$ cat config.mk
export PLATFORM = asap7
export DESIGN_NAME = if_fetch_ctrl
export DESIGN_NICKNAME = d
export VERILOG_FILES = /design/src/rtl/if_fetch_ctrl_pkg.sv /design/src/rtl/if_fetch_ctrl_buffer.sv /design/src/rtl/if_fetch_ctrl.sv
export SDC_FILE = /design/constraint.sdc
export NUM_CORES = 1
export LEC_CHECK = 0
export BUFFER_PORTS_ARGS = -buffer_cell BUFx3_ASAP7_75t_R
export CAP_MARGIN = 30
export CORE_MARGIN = 1
export CORE_UTILIZATION = 40
export CORNER = WC
export DETAILED_ROUTE_END_ITERATION = 10
export SLEW_MARGIN = 20
export SYNTH_ARGS = -nofsm -noshare
export SYNTH_HDL_FRONTEND = slang
export SYNTH_HIERARCHICAL = 1
export SYNTH_MINIMUM_KEEP_SIZE = 0
export SYNTH_SLANG_ARGS = --single-unit
$ cat constraint.sdc
# times in ps, capacitances in fF
create_clock -name clk -period 691 [get_ports clk]
set_clock_uncertainty 20 [all_clocks]
set_input_delay 138.2 -clock clk [delete_from_list [all_inputs] [get_ports clk]]
set_output_delay 138.2 -clock clk [all_outputs]
set_load 0.5 [all_outputs]
$ cat src/rtl/if_fetch_ctrl_pkg.sv
// Shared types and constants for the IF-stage fetch controller.
package if_fetch_ctrl_pkg;

  localparam logic [31:0] MIPS_NOP = 32'h0000_0000;
  localparam int          PC_INCR  = 4;

  typedef enum logic [1:0] {
    REQ  = 2'd0,
    WAIT = 2'd1,
    BUF  = 2'd2
  } fetch_state_t;

endpackage

$ cat src/rtl/if_fetch_ctrl_buffer.sv
// One-entry holding store for a fetched word that arrives while IF/ID is frozen.
module if_fetch_buffer
  import if_fetch_ctrl_pkg::*;
#(
  parameter int ADDR_W = 32
) (
  input  logic              clk,
  input  logic              rst_n,
  input  logic              load,
  input  logic              clear,
  input  logic [31:0]       instr_in,
  input  logic [ADDR_W-1:0] pc4_in,
  output logic [31:0]       instr,
  output logic [ADDR_W-1:0] pc4,
  output logic              full
);

  logic [31:0]       instr_q, instr_d;
  logic [ADDR_W-1:0] pc4_q, pc4_d;
  logic              full_q, full_d;

  // Clear wins so a redirect can never leave a stale word behind.
  always_comb begin
    instr_d = instr_q;
    pc4_d   = pc4_q;
    full_d  = full_q;
    if (clear) begin
      instr_d = MIPS_NOP;
      pc4_d   = '0;
      full_d  = 1'b0;
    end else if (load) begin
      instr_d = instr_in;
      pc4_d   = pc4_in;
      full_d  = 1'b1;
    end
  end

  always_ff @(posedge clk or negedge rst_n) begin
    if (!rst_n) begin
      instr_q <= MIPS_NOP;
      pc4_q   <= '0;
      full_q  <= 1'b0;
    end else begin
      instr_q <= instr_d;
      pc4_q   <= pc4_d;
      full_q  <= full_d;
    end
  end

  assign instr = instr_q;
  assign pc4   = pc4_q;
  assign full  = full_q;

endmodule

$ cat src/rtl/if_fetch_ctrl.sv
// IF stage: PC register, single-outstanding instruction fetch, IF/ID register.
// Optional FETCH_PERF_CNT_EN adds saturating stall/bubble counters.
module if_fetch_ctrl
  import if_fetch_ctrl_pkg::*;
#(
  parameter int                ADDR_W   = 32,
  parameter logic [ADDR_W-1:0] RESET_PC = ADDR_W'(32'h0000_0000)
) (
  input  logic              clk,
  input  logic              rst_n,
  input  logic              holdPC,
  input  logic              holdIF_ID,
  input  logic              flush,
  input  logic [ADDR_W-1:0] branch_target,
  output logic              imem_req_valid,
  input  logic              imem_req_ready,
  output logic [ADDR_W-1:0] imem_addr,
  input  logic              imem_rsp_valid,
  input  logic [31:0]       imem_rsp_data,
  output logic [31:0]       IF_ID_Instr,
  output logic [ADDR_W-1:0] IF_ID_PC4,
  output logic              IF_ID_valid
`ifdef FETCH_PERF_CNT_EN
  ,
  output logic [31:0]       stall_cycles,
  output logic [31:0]       bubble_cycles
`endif
);

  fetch_state_t      state_q, state_d;
  logic [ADDR_W-1:0] pc_q, pc_d;
  logic [ADDR_W-1:0] fetch_pc_q, fetch_pc_d;
  logic [ADDR_W-1:0] req_addr_q, req_addr_d;
  logic              pend_q, pend_d;
  logic              drop_q, drop_d;
  logic [31:0]       instr_q, instr_d;
  logic [ADDR_W-1:0] pc4_q, pc4_d;
  logic              valid_q, valid_d;

  logic              req_fire;
  logic              rsp_take;
  logic              buf_load, buf_clear, buf_full;
  logic [31:0]       buf_instr;
  logic [ADDR_W-1:0] buf_pc4;
  logic [ADDR_W-1:0] rsp_pc4;

  always_ff @(posedge clk or negedge rst_n) begin
    if (!rst_n) state_q <= REQ;
    else        state_q <= state_d;
  end

  always_comb begin
    state_d = state_q;
    case (state_q)
      REQ:  if (req_fire) state_d = WAIT;
      WAIT: if (imem_rsp_valid) begin
              if (flush || drop_q)  state_d = REQ;
              else if (holdIF_ID)   state_d = BUF;
              else                  state_d = REQ;
            end
      BUF:  if (flush || !holdIF_ID) state_d = REQ;
      default: state_d = REQ;
    endcase
  end

  // A raised request is held (with its latched address) until accepted,
  // regardless of holdPC or a redirect that has already moved the PC.
  always_comb begin
    imem_req_valid = 1'b0;
    if (rst_n && state_q == REQ) imem_req_valid = pend_q || !holdPC;
    imem_addr = pend_q ? req_addr_q : pc_q;
  end

  assign req_fire = imem_req_valid && imem_req_ready;
  assign rsp_take = (state_q == WAIT) && imem_rsp_valid;
  assign rsp_pc4  = fetch_pc_q + ADDR_W'(PC_INCR);

  assign buf_load  = rsp_take && !drop_q && !flush && holdIF_ID;
  assign buf_clear = flush || (state_q == BUF && !holdIF_ID);

  always_comb begin
    pc_d       = pc_q;
    fetch_pc_d = fetch_pc_q;
    req_addr_d = imem_addr;
    pend_d     = imem_req_valid && !imem_req_ready;
    drop_d     = drop_q;

    // A fetch already marked for dropping must not advance the redirected PC.
    if (flush)                    pc_d = branch_target;
    else if (req_fire && !drop_q) pc_d = imem_addr + ADDR_W'(PC_INCR);
    if (req_fire) fetch_pc_d = imem_addr;

    if (rsp_take) drop_d = 1'b0;
    if (flush && ((state_q == REQ && imem_req_valid) ||
                  (state_q == WAIT && !imem_rsp_valid)))
      drop_d = 1'b1;
  end

  always_comb begin
    instr_d = instr_q;
    pc4_d   = pc4_q;
    valid_d = valid_q;
    if (flush) begin
      instr_d = MIPS_NOP;
      valid_d = 1'b0;
    end else if (!holdIF_ID) begin
      if (rsp_take && !drop_q) begin
        instr_d = imem_rsp_data;
        pc4_d   = rsp_pc4;
        valid_d = 1'b1;
      end else if (state_q == BUF && buf_full) begin
        instr_d = buf_instr;
        pc4_d   = buf_pc4;
        valid_d = 1'b1;
      end else begin
        instr_d = MIPS_NOP;
        valid_d = 1'b0;
      end
    end
  end

  always_ff @(posedge clk or negedge rst_n) begin
    if (!rst_n) begin
      pc_q       <= RESET_PC;
      fetch_pc_q <= '0;
      req_addr_q <= '0;
      pend_q     <= 1'b0;
      drop_q     <= 1'b0;
      instr_q    <= MIPS_NOP;
      pc4_q      <= '0;
      valid_q    <= 1'b0;
    end else begin
      pc_q       <= pc_d;
      fetch_pc_q <= fetch_pc_d;
      req_addr_q <= req_addr_d;
      pend_q     <= pend_d;
      drop_q     <= drop_d;
      instr_q    <= instr_d;
      pc4_q      <= pc4_d;
      valid_q    <= valid_d;
    end
  end

  if_fetch_buffer #(.ADDR_W(ADDR_W)) u_buf (
    .clk      (clk),
    .rst_n    (rst_n),
    .load     (buf_load),
    .clear    (buf_clear),
    .instr_in (imem_rsp_data),
    .pc4_in   (rsp_pc4),
    .instr    (buf_instr),
    .pc4      (buf_pc4),
    .full     (buf_full)
  );

  assign IF_ID_Instr = instr_q;
  assign IF_ID_PC4   = pc4_q;
  assign IF_ID_valid = valid_q;

`ifdef FETCH_PERF_CNT_EN
  logic [31:0] stall_q, stall_d;
  logic [31:0] bubble_q, bubble_d;

  always_comb begin
    stall_d  = stall_q;
    bubble_d = bubble_q;
    if (holdPC && stall_q != 32'hFFFF_FFFF)    stall_d  = stall_q + 32'd1;
    if (!valid_q && bubble_q != 32'hFFFF_FFFF) bubble_d = bubble_q + 32'd1;
  end

  always_ff @(posedge clk or negedge rst_n) begin
    if (!rst_n) begin
      stall_q  <= '0;
      bubble_q <= '0;
    end else begin
      stall_q  <= stall_d;
      bubble_q <= bubble_d;
    end
  end

  assign stall_cycles  = stall_q;
  assign bubble_cycles = bubble_q;
`endif

endmodule

==> After elaboration in Yosys (flattened, before gate mapping) <==
Cells that the tools add are included.
{ "totals": {"regBits": 230, "inputBits": 71, "output_inout_bits": 98, "word_cells": 81} }
{ "op_classes": {"addsub": 2, "eq_ne": 6, "muxes": 28, "bitwise_logic": 2, "reduce_logical": 31} }
{ "ops": {"columns": ["cell", "count"], "rows": [
  ["32-bit 2-to-1 mux", 13],
  ["32-bit by 3-bit adder with 32-bit output (second input constant)", 2],
  ["1-bit logical AND", 13],
  ["2-bit 2-to-1 mux", 5],
  ["1-bit 2-to-1 mux", 9],
  ["2-bit nonzero test", 4],
  ["1-bit zero test", 6],
  ["2-bit inequality test (second input constant)", 3],
  ["2-bit case mux with 3 select lines", 1],
  ["3-bit AND reduction", 2],
  ["1-bit logical OR", 5],
  ["2-bit by 1-bit equality test with 1-bit output (second input constant)", 1],
  ["2-bit equality test (second input constant)", 1],
  ["2-bit zero test", 1],
  ["2-bit by 1-bit inequality test with 1-bit output (second input constant)", 1],
  ["1-bit NOT", 2]
]} }

==> Longest topological paths before layout <==
Gate-level depths: netlist of run 1.
{ "depth": {"depth_word": 7, "depth_mapped": 10, "mapped_depth_nobuf": 7} }

==> Modules after synthesis <==
The synthesis of run 1 kept the hierarchy.
{ "by_module_without_submodules": {"columns": ["module", "instances", "cells_per_inst", "area_each_um2", "seq_area_each_um2"], "rows": [
  ["if_fetch_ctrl", 1, 995, 137.810, 62.548],
  ["if_fetch_buffer", 1, 346, 48.989, 24.640]
]} }

==> Worst setup path after synthesis of run 1 <==
No wires, ideal clock.
{ "synth_timing": {"path_type": "register to register", "startpoint": "register fetch_pc_q[2]", "endpoint": "register u_buf.pc4_q[31] (netlist: u_buf/pc4[31])", "setup_ps": 34.1, "arrival_ps": 556.8, "t_required_ps": 636.9, "setup_slack_ps": 80.1, "path_stages_with_launch": 10, "path_buffers": 2, "synth_period_minus_slack_ps": 610.9, "path_cell_list": "DFFASRHQNx1 BUFx3 OR5x1 OR5x1 OR4x1 BUFx3 OR3x1 XOR2x2 AND2x2 OA21x2"} }
{ "synth_via": {"elab_chain_len": 3} }
{ "synth_lines": {"columns": ["item", "line", "source"], "rows": [
  ["start: declaration", "if_fetch_ctrl.sv:32", "logic [ADDR_W-1:0] fetch_pc_q, fetch_pc_d;"],
  ["start signal: assignment", "if_fetch_ctrl.sv:134", "fetch_pc_q <= fetch_pc_d;"],
  ["32-bit by 3-bit adder with 32-bit output", "if_fetch_ctrl.sv:76", "assign rsp_pc4 = fetch_pc_q + ADDR_W'(PC_INCR);"],
  ["net rsp_pc4[31]", "if_fetch_ctrl.sv:45", "logic [ADDR_W-1:0] rsp_pc4;"],
  ["32-bit 2-to-1 mux", "if_fetch_ctrl_buffer.sv:31", "end else if (load) begin"],
  ["32-bit 2-to-1 mux", "if_fetch_ctrl_buffer.sv:27", "if (clear) begin"],
  ["end signal: assignment", "if_fetch_ctrl_buffer.sv:45", "pc4_q <= pc4_d;"],
  ["end: declaration", "if_fetch_ctrl_buffer.sv:19", "logic [ADDR_W-1:0] pc4_q, pc4_d;"]
]} }
The timed path passes the listed nets, and every way through them passes these cells. The select of a mux whose other input is x is not followed.
A chain may end at the register's enable or synchronous reset.

==> Worst setup path after layout of run 1 <==
{ "layout_timing": {"startpoint": "register pend_q", "endpoint": "output port imem_addr[14]"} }
{ "layout_via": {"elab_chain_len": 1} }
{ "layout_lines": {"columns": ["item", "line", "source"], "rows": [
  ["start: declaration", "if_fetch_ctrl.sv:34", "logic pend_q, pend_d;"],
  ["start signal: assignment", "if_fetch_ctrl.sv:136", "pend_q <= pend_d;"],
  ["32-bit 2-to-1 mux", "if_fetch_ctrl.sv:71", "imem_addr = pend_q ? req_addr_q : pc_q;"],
  ["end: declaration", "if_fetch_ctrl.sv:17", "output logic [ADDR_W-1:0] imem_addr,"]
]} }
No other way between the ends.

==> impl_metrics.prom, run 1 <==
# TYPE chip_impl_metric gauge
chip_impl_metric{name="grt_first_pass_wirelength",unit="mm"} 6.423
chip_impl_metric{name="vias_in_the_first_global_route",unit=""} 11531
chip_impl_metric{name="tritoncts.num_buffers",unit=""} 16
chip_impl_metric{name="worst_path_arrival_time",unit="ps"} 511
chip_impl_metric{name="die_w",unit="microns"} 23.61
chip_impl_metric{name="worst_slew_margin_rel",unit="%"} 25.96
chip_impl_info{name="critical_path_launch_point_type",value="flop"} 1
chip_impl_metric{name="finalNetCount",unit=""} 1734
chip_impl_metric{name="h-tree-depth",unit=""} 1
chip_impl_info{name="clock-root-buffer",value="BUFx8"} 1
chip_impl_metric{name="postCtsSetupRepairBufs",unit=""} 0
chip_impl_metric{name="m4_wirelength",unit="microns"} 354
chip_impl_metric{name="setup_violations",unit=""} 0
chip_impl_metric{name="routed-via-count",unit=""} 12837
chip_impl_metric{name="overflow",unit=""} 0
chip_impl_metric{name="clk_pin_slew",unit="ps"} 22
chip_impl_metric{name="dpl.hpwl",unit="mm"} 2.874
chip_impl_metric{name="share_of_layout_cells_above_drive_strength_1",unit="%"} 34.97
chip_impl_metric{name="synth.cell_area",unit="sq um"} 186.8
chip_impl_metric{name="drt_first_pass_iters",unit=""} 4
chip_impl_info{name="reg2reg_to",value="u_buf/pc4[21]$_DFFE_PN0P_"} 1
chip_impl_metric{name="antenna_cells_inserted",unit=""} 0
chip_impl_info{name="outcome",value="finished clean"} 1
chip_impl_info{name="critical_path_cell_by_cell",value="INVx3, BUFx3, AO21x1, INVx1, BUFx3"} 1
chip_impl_metric{name="maxCapViolCount",unit=""} 0
chip_impl_metric{name="initialDrtViolationCount",unit=""} 324
chip_impl_info{name="ys.flop_type",value="DFFASRHQNx1"} 1
chip_impl_metric{name="vdd_ir_drop_max",unit="uV"} 2422
chip_impl_info{name="timing.critical_path.to_type",value="output pin"} 1
chip_impl_metric{name="synth-seq-cells",unit=""} 230
chip_impl_metric{name="power_leakage",unit="nW"} 2384
chip_impl_metric{name="synth.yosys.warnings",unit=""} 33
chip_impl_metric{name="timing.reg2reg.setup_slack",unit="ps"} 57
chip_impl_metric{name="drt_wl_total",unit="mm"} 4.158
chip_impl_info{name="cp_common_cell",value="BUFx3"} 1
chip_impl_metric{name="worst_hold_margin",unit="ps"} 20.91
chip_impl_metric{name="finalSetupTns",unit="ps"} 0
chip_impl_metric{name="max_freq",unit="MHz"} 1495
chip_impl_metric{name="critPathRequiredTime",unit="ps"} 533
chip_impl_metric{name="design.die.area",unit="sq um"} 557.4
chip_impl_info{name="tritoncts",value="built"} 1
chip_impl_metric{name="length_in_cells_of_the_worst_reg_to_reg_path",unit=""} 8
chip_impl_metric{name="grt_start_max_net_pins",unit=""} 89
chip_impl_metric{name="min_period_over_period",unit="%"} 96.83
chip_impl_metric{name="die_height",unit="microns"} 23.61
chip_impl_info{name="synth.area.top_cells",value="DFFASRHQNx1, OA21x2, AND2x2, AO21x1, NOR2x1"} 1
chip_impl_metric{name="areaGrowthSynthToFinish",unit="%"} 15.39
chip_impl_metric{name="synth.avg_cell_area",unit="sq um"} 0.1393
chip_impl_metric{name="buffer_levels_on_the_longest_clock_path",unit=""} 3
chip_impl_metric{name="drt-wirelength-per-cell",unit="microns"} 2.271
chip_impl_info{name="worst_path_dominant_cell_family",value="buffers and inverters"} 1
chip_impl_info{name="critical_path.startpoint",value="pend_q$_DFF_PN0_"} 1
chip_impl_metric{name="synth-seq-area-share",unit="%"} 46.67
chip_impl_metric{name="synth.distinct_cells",unit=""} 38
chip_impl_metric{name="floorplan.initialDensity",unit="%"} 40.65
chip_impl_metric{name="cp_num_buf_inv",unit=""} 4
chip_impl_metric{name="drt-vias-per-instance",unit=""} 7.011
chip_impl_metric{name="finalHoldViolations",unit=""} 0
chip_impl_metric{name="timing.final.crit_period",unit="ps"} 669.1
chip_impl_metric{name="cp_max_fo",unit=""} 29
chip_impl_metric{name="grt_usage",unit="%"} 8.858
chip_impl_metric{name="worstMarginPinSlew",unit="ps"} 236.9
chip_impl_metric{name="finalMaxSlewViolations",unit=""} 0
chip_impl_metric{name="port-buffer-count",unit=""} 168
chip_impl_metric{name="latest_clock_arrival_within_the_worst_skew_pair",unit="ps"} 121
chip_impl_metric{name="asyncSetResetFlopFracSynth",unit="%"} 100.0
chip_impl_info{name="r2r-start",value="fetch_pc_q[5]$_DFFE_PN0P_"} 1
chip_impl_metric{name="globalplace.congestion",unit=""} 0.5486
chip_impl_metric{name="cpPeakStageDelay",unit="ps"} 115
chip_impl_metric{name="power.density",unit="nW/um^2"} 3814
chip_impl_metric{name="core-area",unit="sq um"} 459.6
chip_impl_metric{name="synthCells",unit=""} 1341
chip_impl_metric{name="placement_rows",unit=""} 79
chip_impl_metric{name="cts_sinks",unit=""} 230
chip_impl_metric{name="cts-resized-gates",unit=""} 0
chip_impl_info{name="grt_setup_unrepaired",value="false"} 1
chip_impl_metric{name="boundaryPins",unit=""} 169
chip_impl_info{name="min-delay-path-class",value="input pin to async pin"} 1
chip_impl_metric{name="m2Wirelength",unit="mm"} 1.720
chip_impl_metric{name="netlist.area_leader.share",unit="%"} 46.67
chip_impl_metric{name="routed-wl-m3",unit="mm"} 1.945
chip_impl_info{name="critical-path-slowest-cell",value="DFFASRHQNx1"} 1
chip_impl_info{name="timing.setup.critical_path_class",value="flop to output pin"} 1
chip_impl_metric{name="drc_errors",unit=""} 0
chip_impl_metric{name="ant_nets",unit=""} 0
chip_impl_info{name="yosysTopAreaCell",value="DFFASRHQNx1"} 1
-- cell type report --
type / instances / area [sq um]
tie: 230 / 10.06
clock inverter: 2 / 0.4374
sequential: 230 / 87.19
fill: 2380 / 244.0
multi-input combinational: 806 / 80.71
timing repair buffer: 204 / 18.39
clock buffer: 26 / 6.444
inverter: 175 / 7.713
tap: 158 / 4.607
-- worst max-delay path by stage --
stage / depth (start not counted) / slack [ps] / endpoint
6_report: 5 / 22 / imem_addr[14]
5_1_grt: 5 / 6 / imem_addr[14]
4_1_cts: 5 / 22 / imem_addr[14]
3_5_place_dp: 8 / 62 / u_buf/pc4[21]$_DFFE_PN0P_
3_3_place_gp: 8 / 67 / u_buf/pc4[21]$_DFFE_PN0P_
2_1_floorplan: 9 / 80 / u_buf/pc4[31]$_DFFE_PN0P_
-- per-stage QoR --
step	instances	util [%]	setup slack (ps)	instance area (sq um)	total power (W)
3_3_place_gp	1800	45.30	67.17	208.2	0.0005612
6_report	1831	46.90	21.89	215.6	0.0008222
5_1_grt	1831	46.90	6.222	215.6	0.0008541
2_1_floorplan	1569	-	80.11	196.8	0.0004867
3_5_place_dp	1802	45.39	62.05	208.6	0.0005627
4_1_cts	1831	46.90	21.78	215.6	0.0008284
-- cells in the mapped netlist, drive strengths merged, types with 26 or more instances --
library cell / number
AND2: 135
OR3: 48
INV: 175
BUF: 128
OA21: 130
AO21: 118
AO32: 32
DFFASRHQN: 230
OR2: 29
AOI21: 29
NAND2: 26
NOR2: 115
-- registers in the layout, indices dropped and copies added (netlist names) --
register / cells
IF_ID_Instr: 32
state_q: 2
IF_ID_valid: 1
req_addr_q: 32
fetch_pc_q: 32
pc_q: 32
u_buf/instr: 32
u_buf/full: 1
IF_ID_PC4: 32
pend_q: 1
u_buf/pc4: 32
drop_q: 1
-- kinds of logic after synthesis --
group / share of synthesized area [%]
simple gates: 19.65
other cells: 0.04683
buf+inv: 10.08
xor+xnor: 3.348
flops: 46.67
compound gates: 20.21
-- timing repair --
item                       in CTS  in global routing
setup endpoints to repair       0                  0
hold endpoints to repair        9                  0
hold buffers                    1                  0
-- power breakdown --
part / leakage, nW / internal (W) / switching (W)
Combinational: 1750 / 0.000126 / 0.000103
Sequential: 492 / 0.000288 / 0.0000373
Clock: 141 / 0.000152 / 0.000113
-- cell usage in the layout (no fill, tap or decap), drive strengths merged, types with 17 or more instances in the layout --
| cell type | count |
|---|---|
| XOR2 | 22 |
| OR2 | 29 |
| NOR2 | 115 |
| XNOR2 | 17 |
| AND2 | 135 |
| OA21 | 130 |
| OR3 | 48 |
| AO21 | 118 |
| NAND2 | 26 |
| BUF | 230 |
| INV | 176 |
| DFFASRHQN | 230 |
| AO32 | 32 |
| AOI21 | 29 |
| OR4 | 23 |
| TIEHI | 230 |
-- metal layers --
metal  part of all wire (%)  vias up  GRT usage [%]
M7                        0        -              0
M5                      3.3        0          1.983
M6                        0        0              0
M4                      8.5      124          2.017
M1                        -     4762              -
M2                       41     7268          22.63
M3                       47      683          16.97
No activity file was read; power rests on OpenSTA's default activity.
==> run 2, diff against run 1 <==
Settings changed: ABC_AREA set to 1.
==> impl_metrics.prom, run 2 <==
# TYPE chip_impl_metric gauge
chip_impl_metric{name="cp_max_fo",unit=""} 26
chip_impl_info{name="r2r-start",value="pend_q$_DFF_PN0_"} 1
chip_impl_info{name="yosysTopAreaCell",value="DFFASRHQNx1"} 1
chip_impl_metric{name="cpPeakStageDelay",unit="ps"} 111
chip_impl_metric{name="m2_usage",unit="%"} 21.70
chip_impl_metric{name="overflow",unit=""} 0
chip_impl_metric{name="critPathRequiredTime",unit="ps"} 533
chip_impl_metric{name="grt_usage",unit="%"} 8.762
chip_impl_metric{name="worst_path_arrival_time",unit="ps"} 505
chip_impl_metric{name="cp_num_buf_inv",unit=""} 3
chip_impl_info{name="globalRoute.busiestLayer",value="M2"} 1
chip_impl_metric{name="groute.layer.m3.usage",unit="%"} 17.46
chip_impl_metric{name="asyncSetResetFlopFracSynth",unit="%"} 100.0
chip_impl_metric{name="ant_nets",unit=""} 0
chip_impl_info{name="critical_path.startpoint",value="pend_q$_DFF_PN0_"} 1
chip_impl_info{name="critical-path-slowest-cell",value="DFFASRHQNx1"} 1
chip_impl_metric{name="power_leakage",unit="nW"} 2402
chip_impl_metric{name="design.die.area",unit="sq um"} 622.5
chip_impl_metric{name="drt_first_pass_iters",unit=""} 3
chip_impl_metric{name="worst_slew_margin_rel",unit="%"} 25.66
chip_impl_info{name="synth_most_common_cell",value="NAND2x1"} 1
chip_impl_metric{name="synth-seq-area-share",unit="%"} 41.38
chip_impl_metric{name="finalHoldViolations",unit=""} 0
chip_impl_metric{name="fin_util",unit="%"} 46.04
chip_impl_metric{name="post_dp_cell_area",unit="sq um"} 232.5
chip_impl_metric{name="power_frac_seq",unit="%"} 37.3
chip_impl_metric{name="port-buffer-count",unit=""} 168
chip_impl_metric{name="finalNetCount",unit=""} 1977
chip_impl_metric{name="switching_share",unit="%"} 35.89
chip_impl_metric{name="buffer_levels_on_the_longest_clock_path",unit=""} 3
chip_impl_metric{name="grt_start_max_net_pins",unit=""} 71
chip_impl_metric{name="drt-vias-per-instance",unit=""} 6.761
chip_impl_metric{name="power.density",unit="nW/um^2"} 3436
chip_impl_info{name="most-common-layout-cells",value="NAND2x1, DFFASRHQNx1, TIEHIx1"} 1
chip_impl_metric{name="synth.yosys.warnings",unit=""} 33
chip_impl_metric{name="stdcell_area",unit="sq um"} 239.1
chip_impl_info{name="grt_setup_unrepaired",value="false"} 1
chip_impl_metric{name="synthCells",unit=""} 1565
chip_impl_metric{name="netlist.area_leader.share",unit="%"} 41.38
chip_impl_metric{name="h-tree-depth",unit=""} 1
chip_impl_metric{name="globalplace.congestion",unit=""} 0.5882
chip_impl_metric{name="placement_rows",unit=""} 84
chip_impl_metric{name="areaGrowthSynthToFinish",unit="%"} 13.46
chip_impl_metric{name="synth.avg_cell_area",unit="sq um"} 0.1346
chip_impl_info{name="leading_cell_types_by_count_after_synthesis",value="NAND2x1, DFFASRHQNx1, INVx1"} 1
chip_impl_metric{name="timing.reg2reg.setup_slack",unit="ps"} 87
chip_impl_metric{name="drc_errors",unit=""} 0
chip_impl_metric{name="drt-wirelength-per-cell",unit="microns"} 2.161
chip_impl_metric{name="finalMaxSlewViolations",unit=""} 0
chip_impl_metric{name="cts-resized-gates",unit=""} 0
chip_impl_metric{name="max_freq",unit="MHz"} 1507
chip_impl_info{name="timing.critical_path.to_type",value="output pin"} 1
chip_impl_metric{name="min_period_over_period",unit="%"} 96.01
chip_impl_info{name="clock-root-buffer",value="BUFx8"} 1
chip_impl_info{name="ys.flop_type",value="DFFASRHQNx1"} 1
chip_impl_metric{name="vdd_ir_drop_max",unit="uV"} 1582
chip_impl_metric{name="synth.cell_area",unit="sq um"} 210.7
chip_impl_metric{name="setup_violations",unit=""} 0
chip_impl_metric{name="clk_pin_slew",unit="ps"} 25
chip_impl_metric{name="share_of_layout_cells_above_drive_strength_1",unit="%"} 21.87
chip_impl_metric{name="initialDrtViolationCount",unit=""} 218
chip_impl_metric{name="latest_clock_arrival_within_the_worst_skew_pair",unit="ps"} 123
chip_impl_metric{name="worstMarginPinSlew",unit="ps"} 237.9
chip_impl_metric{name="grt_first_pass_wirelength",unit="mm"} 7.032
chip_impl_metric{name="grt.m4_usage",unit="%"} 2.071
chip_impl_metric{name="core-area",unit="sq um"} 519.3
chip_impl_info{name="layout_commonest_cell",value="NAND2x1"} 1
chip_impl_metric{name="floorplan.initialDensity",unit="%"} 40.57
chip_impl_metric{name="maxCapViolCount",unit=""} 0
chip_impl_metric{name="die_w",unit="microns"} 24.95
chip_impl_metric{name="synth-seq-cells",unit=""} 230
chip_impl_metric{name="finalSetupTns",unit="ps"} 0
chip_impl_metric{name="power_report.internal_total",unit="W"} 0.0005242
chip_impl_metric{name="timing.final.crit_period",unit="ps"} 663.5
chip_impl_metric{name="clockPowerShare",unit="%"} 31.2
chip_impl_metric{name="drt_wl_total",unit="mm"} 4.504
chip_impl_metric{name="vias_in_the_first_global_route",unit=""} 12820
chip_impl_metric{name="synth.distinct_cells",unit=""} 34
chip_impl_metric{name="dpl.hpwl",unit="mm"} 3.363
chip_impl_info{name="tritoncts",value="built"} 1
chip_impl_info{name="timing.setup.critical_path_class",value="flop to output pin"} 1
chip_impl_info{name="worst_path_dominant_cell_family",value="buffers and inverters"} 1
chip_impl_metric{name="cts_sinks",unit=""} 230
chip_impl_info{name="min-delay-path-class",value="input pin to async pin"} 1
chip_impl_info{name="critical_path_cell_by_cell",value="BUFx5, BUFx2, OR2x4, NAND2x1, BUFx3"} 1
chip_impl_metric{name="routed-via-count",unit=""} 14089
chip_impl_metric{name="die_height",unit="microns"} 24.95
chip_impl_metric{name="power.combinational.fraction",unit="%"} 31.5
chip_impl_info{name="synth.area.top_cells",value="DFFASRHQNx1, NAND2x1, OAI21x1, NOR2x1, INVx1"} 1
chip_impl_metric{name="switching_power",unit="W"} 0.0002948
chip_impl_info{name="critical_path_launch_point_type",value="flop"} 1
chip_impl_metric{name="boundaryPins",unit=""} 169
chip_impl_metric{name="tritoncts.num_buffers",unit=""} 16
chip_impl_metric{name="antenna_cells_inserted",unit=""} 0
chip_impl_info{name="outcome",value="finished clean"} 1
## run 2: logic make-up after synthesis
kind of cell	synth area share (%)
AND/OR/NAND/NOR	28.45
buffers and inverters	10.48
other	0.04152
flip-flops	41.38
AO/OA/AOI/OAI	18.34
XOR/XNOR	1.294
## run 2: final timing paths
check	cells after the start	endpoint
worst min-delay path	2	pc_q[18]$_DFFE_PN0P_
worst min register to register	1	IF_ID_PC4[13]$_DFFE_PN0P_
max in group asynchronous	4	u_buf/pc4[29]$_DFFE_PN0P_
worst max register to register	10	pc_q[24]$_DFFE_PN0P_
min in group clk	3	pc_q[7]$_DFFE_PN0P_
worst max-delay path	5	imem_addr[29]
## run 2: layout make-up
cell class / instances / area (sq um)
Clock inverter: 6 / 0.5686
Tap cell: 168 / 4.899
Tie cell: 230 / 10.06
Multi-Input combinational cell: 986 / 101.3
Fill cell: 2718 / 280.2
Timing Repair Buffer: 208 / 18.72
Inverter: 234 / 10.50
Sequential cell: 230 / 87.19
Clock buffer: 22 / 5.774
## run 2: metrics by stage
stage	total power (W)	instances	worst slack, ps	hold slack [ps]
2_1_floorplan	0.0005012	1793	113.7	59.50
4_1_cts	0.0008286	2084	21.77	16.19
3_5_place_dp	0.0005717	2054	84.57	64.04
6_report	0.0008215	2084	27.54	15.66
3_3_place_gp	0.0005707	2054	91.09	63.61
5_1_grt	0.0008545	2084	4.201	14.53
## run 2: worst register-to-register path: cells and delay by family (launching register included)
kind                   cells  stage delay [ps]
AND/OR/NAND/NOR            5              221
flip-flops                 1              111
buffers and inverters      2              109
AO/OA/AOI/OAI              3              101
## run 2: routing by layer
layer	share of wire (%)	wire (microns)
M5	2.6	115
M6	0	0
M4	7.8	351
M7	0	0
M2	41	1858
M3	48	2178
## run 2: repair_timing
action / in CTS / in global routing
setup endpoints to repair: 1 / 0
setup buffers: 1 / 0
endpoints found under the hold margin: 22 / 0
hold buffers: 1 / 0
## run 2: power by group through the flow
| stage | Combinational, W | Sequential, W | Clock, W |
|---|---|---|---|
| after detailed placement | 0.000260 | 0.000312 | 0 |
| after global routing | 0.000275 | 0.000310 | 0.000270 |
| final | 0.000259 | 0.000307 | 0.000256 |
| after CTS | 0.000261 | 0.000307 | 0.000260 |
| after global placement | 0.000259 | 0.000312 | 0 |
| after floorplan | 0.000195 | 0.000306 | 0 |
==> run 3, diff against run 2 <==
Settings changed: CAP_MARGIN 30 to 5, CORE_ASPECT_RATIO set to 2, TNS_END_PERCENT set to 5.
==> impl_metrics.prom, run 3 (synthesis results as in run 2) <==
# TYPE chip_impl_metric gauge
chip_impl_metric{name="routed-via-count",unit=""} 13699
chip_impl_metric{name="power.combinational.fraction",unit="%"} 32.5
chip_impl_metric{name="drt_first_pass_iters",unit=""} 4
chip_impl_metric{name="finalNetCount",unit=""} 1969
chip_impl_metric{name="stdcell_area",unit="sq um"} 240.5
chip_impl_metric{name="finalHoldViolations",unit=""} 0
chip_impl_metric{name="critPathRequiredTime",unit="ps"} 533
chip_impl_info{name="timing.setup.critical_path_class",value="flop to output pin"} 1
chip_impl_metric{name="drt-wirelength-per-cell",unit="microns"} 2.099
chip_impl_info{name="timing.critical_path.to_type",value="output pin"} 1
chip_impl_metric{name="cp_max_fo",unit=""} 63
chip_impl_metric{name="instances_no_fill",unit=""} 2144
chip_impl_metric{name="m2Wirelength",unit="mm"} 1.578
chip_impl_metric{name="tritoncts.num_buffers",unit=""} 14
chip_impl_metric{name="max_freq",unit="MHz"} 1494
chip_impl_info{name="most-common-layout-cells",value="NAND2x1, DFFASRHQNx1, TIEHIx1"} 1
chip_impl_metric{name="finalSetupTns",unit="ps"} 0
chip_impl_metric{name="initialDrtViolationCount",unit=""} 173
chip_impl_metric{name="drt_wl_total",unit="mm"} 4.501
chip_impl_info{name="min-delay-path-class",value="input pin to async pin"} 1
chip_impl_metric{name="drc_errors",unit=""} 0
chip_impl_info{name="critical_path_cell_by_cell",value="BUFx8, NAND2x1, OA21x2, INVx1, BUFx3"} 1
chip_impl_metric{name="worst_path_arrival_time",unit="ps"} 511
chip_impl_metric{name="clk_pin_slew",unit="ps"} 24
chip_impl_metric{name="core-area",unit="sq um"} 520.5
chip_impl_metric{name="cpPeakStageDelay",unit="ps"} 106
chip_impl_metric{name="post_dp_cell_area",unit="sq um"} 233.8
chip_impl_metric{name="cts_sinks",unit=""} 230
chip_impl_metric{name="grt_usage",unit="%"} 8.666
chip_impl_metric{name="worst_slew_margin_rel",unit="%"} 29.60
chip_impl_metric{name="areaGrowthSynthToFinish",unit="%"} 14.12
chip_impl_metric{name="dpl.cell_count",unit=""} 2115
chip_impl_metric{name="pre_cts_slack",unit="ps"} 81.46
chip_impl_metric{name="design.die.area",unit="sq um"} 628.1
chip_impl_info{name="tritoncts",value="built"} 1
chip_impl_metric{name="boundaryPins",unit=""} 169
chip_impl_metric{name="floorplan.initialDensity",unit="%"} 40.48
chip_impl_metric{name="length_in_cells_of_the_worst_reg_to_reg_path",unit=""} 9
chip_impl_metric{name="power_frac_seq",unit="%"} 38.4
chip_impl_metric{name="fin_util",unit="%"} 46.20
chip_impl_metric{name="vdd_ir_drop_max",unit="uV"} 2947
chip_impl_metric{name="setup_violations",unit=""} 0
chip_impl_metric{name="routed-wl-m3",unit="mm"} 2.529
chip_impl_metric{name="m4_wirelength",unit="microns"} 311
chip_impl_info{name="critical_path_launch_point_type",value="flop"} 1
chip_impl_metric{name="power_leakage",unit="nW"} 2398
chip_impl_metric{name="overflow",unit=""} 0
chip_impl_metric{name="switching_power",unit="W"} 0.0002854
chip_impl_metric{name="dpl.hpwl",unit="mm"} 3.398
chip_impl_metric{name="die_w",unit="microns"} 18.23
chip_impl_metric{name="switching_share",unit="%"} 35.94
chip_impl_metric{name="share_of_layout_cells_above_drive_strength_1",unit="%"} 21.51
chip_impl_metric{name="drt-vias-per-instance",unit=""} 6.389
chip_impl_metric{name="worstMarginPinSlew",unit="ps"} 225.3
chip_impl_metric{name="timing.final.crit_period",unit="ps"} 669.5
chip_impl_metric{name="placement_rows",unit=""} 119
chip_impl_metric{name="maxCapViolCount",unit=""} 0
chip_impl_metric{name="port-buffer-count",unit=""} 168
chip_impl_metric{name="h-tree-depth",unit=""} 1
chip_impl_metric{name="clockPowerShare",unit="%"} 29.1
chip_impl_info{name="outcome",value="finished clean"} 1
chip_impl_metric{name="timing.final.ws_setup",unit="ps"} 21.46
chip_impl_metric{name="antenna_cells_inserted",unit=""} 0
chip_impl_metric{name="vias_in_the_first_global_route",unit=""} 13024
chip_impl_info{name="worst_path_dominant_cell_family",value="buffers and inverters"} 1
chip_impl_info{name="layout_commonest_cell",value="NAND2x1"} 1
chip_impl_metric{name="fillCellCount",unit=""} 2723
chip_impl_metric{name="grt_start_max_net_pins",unit=""} 72
chip_impl_metric{name="die_height",unit="microns"} 34.46
chip_impl_metric{name="buffer_levels_on_the_longest_clock_path",unit=""} 3
chip_impl_info{name="grt_setup_unrepaired",value="false"} 1
chip_impl_metric{name="power.density",unit="nW/um^2"} 3303
chip_impl_info{name="clock-root-buffer",value="BUFx8"} 1
chip_impl_info{name="critical-path-slowest-cell",value="DFFASRHQNx1"} 1
chip_impl_metric{name="finalMaxSlewViolations",unit=""} 0
chip_impl_metric{name="globalplace.congestion",unit=""} 0.5381
chip_impl_metric{name="cp_num_buf_inv",unit=""} 3
chip_impl_metric{name="min_period_over_period",unit="%"} 96.89
chip_impl_metric{name="crit_cells",unit=""} 5
chip_impl_metric{name="power_report.internal_total",unit="W"} 0.0005065
chip_impl_metric{name="grt_first_pass_wirelength",unit="mm"} 7.007
chip_impl_metric{name="latest_clock_arrival_within_the_worst_skew_pair",unit="ps"} 118
chip_impl_metric{name="ant_nets",unit=""} 0
## run 3: cell types whose count changed in the layout (fill, tap and decap cells not counted), sizes merged
cell  change
INV       -2
BUF       -8
## run 3: worst register-to-register path: cells and delay by family (launching register included)
family                 cells  stage delay (ps)
AOI/OAI and AO/OA          3              177
buffers and inverters      1               82
and+or+nand+nor            5              180
DFF                        1              106
## run 3: final cells by class
type | count | area, sq um | area share (%)
Tap cell | 238 | 6.940 | 2.886
Multi-Input combinational cell | 986 | 101.4 | 42.15
Timing Repair Buffer | 202 | 18.95 | 7.883
Tie cell | 230 | 10.06 | 4.184
Sequential cell | 230 | 87.19 | 36.26
Clock inverter | 4 | 0.3353 | 0.1395
Inverter | 234 | 10.51 | 4.372
Clock buffer | 20 | 5.103 | 2.122
## run 3: power groups by stage
stage                     clock network, W  logic (W)  registers, W
after floorplan                          0   0.000195      0.000306
after global placement                   0   0.000257      0.000310
after detailed placement                 0   0.000258      0.000310
after CTS                         0.000235   0.000259      0.000306
after global routing              0.000244   0.000274      0.000308
final                             0.000231   0.000258      0.000305
## run 3: repair_timing
item / in CTS / in global routing
hold buffers: 1 / 0
setup buffers: 0 / 0
hold endpoints to repair: 24 / 0
endpoints found under the setup margin: 0 / 1
resized for setup: 0 / 1
## run 3: worst paths after layout
path | start | to | slack [ps]
worst min register to register | IF_ID_PC4[24]$_DFFE_PN0P_ | IF_ID_PC4[24]$_DFFE_PN0P_ | 62
worst max-delay path | pend_q$_DFF_PN0_ | imem_addr[31] | 21
max in group asynchronous | rst_n | IF_ID_PC4[14]$_DFFE_PN0P_ | 298
min in group clk | branch_target[23] | pc_q[23]$_DFFE_PN0P_ | 27
worst max register to register | pend_q$_DFF_PN0_ | pc_q[27]$_DFFE_PN0P_ | 91
worst min-delay path | rst_n | pc_q[21]$_DFFE_PN0P_ | 20
## run 3: metrics by stage
| stage | power (W) | hold WS (ps) |
|---|---|---|
| finish | 0.0007943 | 20.50 |
| global route | 0.0008262 | 14.94 |
| CTS | 0.0007994 | 16.86 |
| detailed placement | 0.0005686 | 62.78 |
| global placement | 0.0005670 | 63.74 |
| floorplan | 0.0005012 | 59.50 |
## run 3: metal layers
metal | vias to the layer above | GRT usage, %
M7 | - | 0
M6 | 0 | 0
M5 | 2 | 1.398
M4 | 66 | 1.851
M3 | 512 | 20.37
M2 | 7815 | 18.02
M1 | 5304 | -
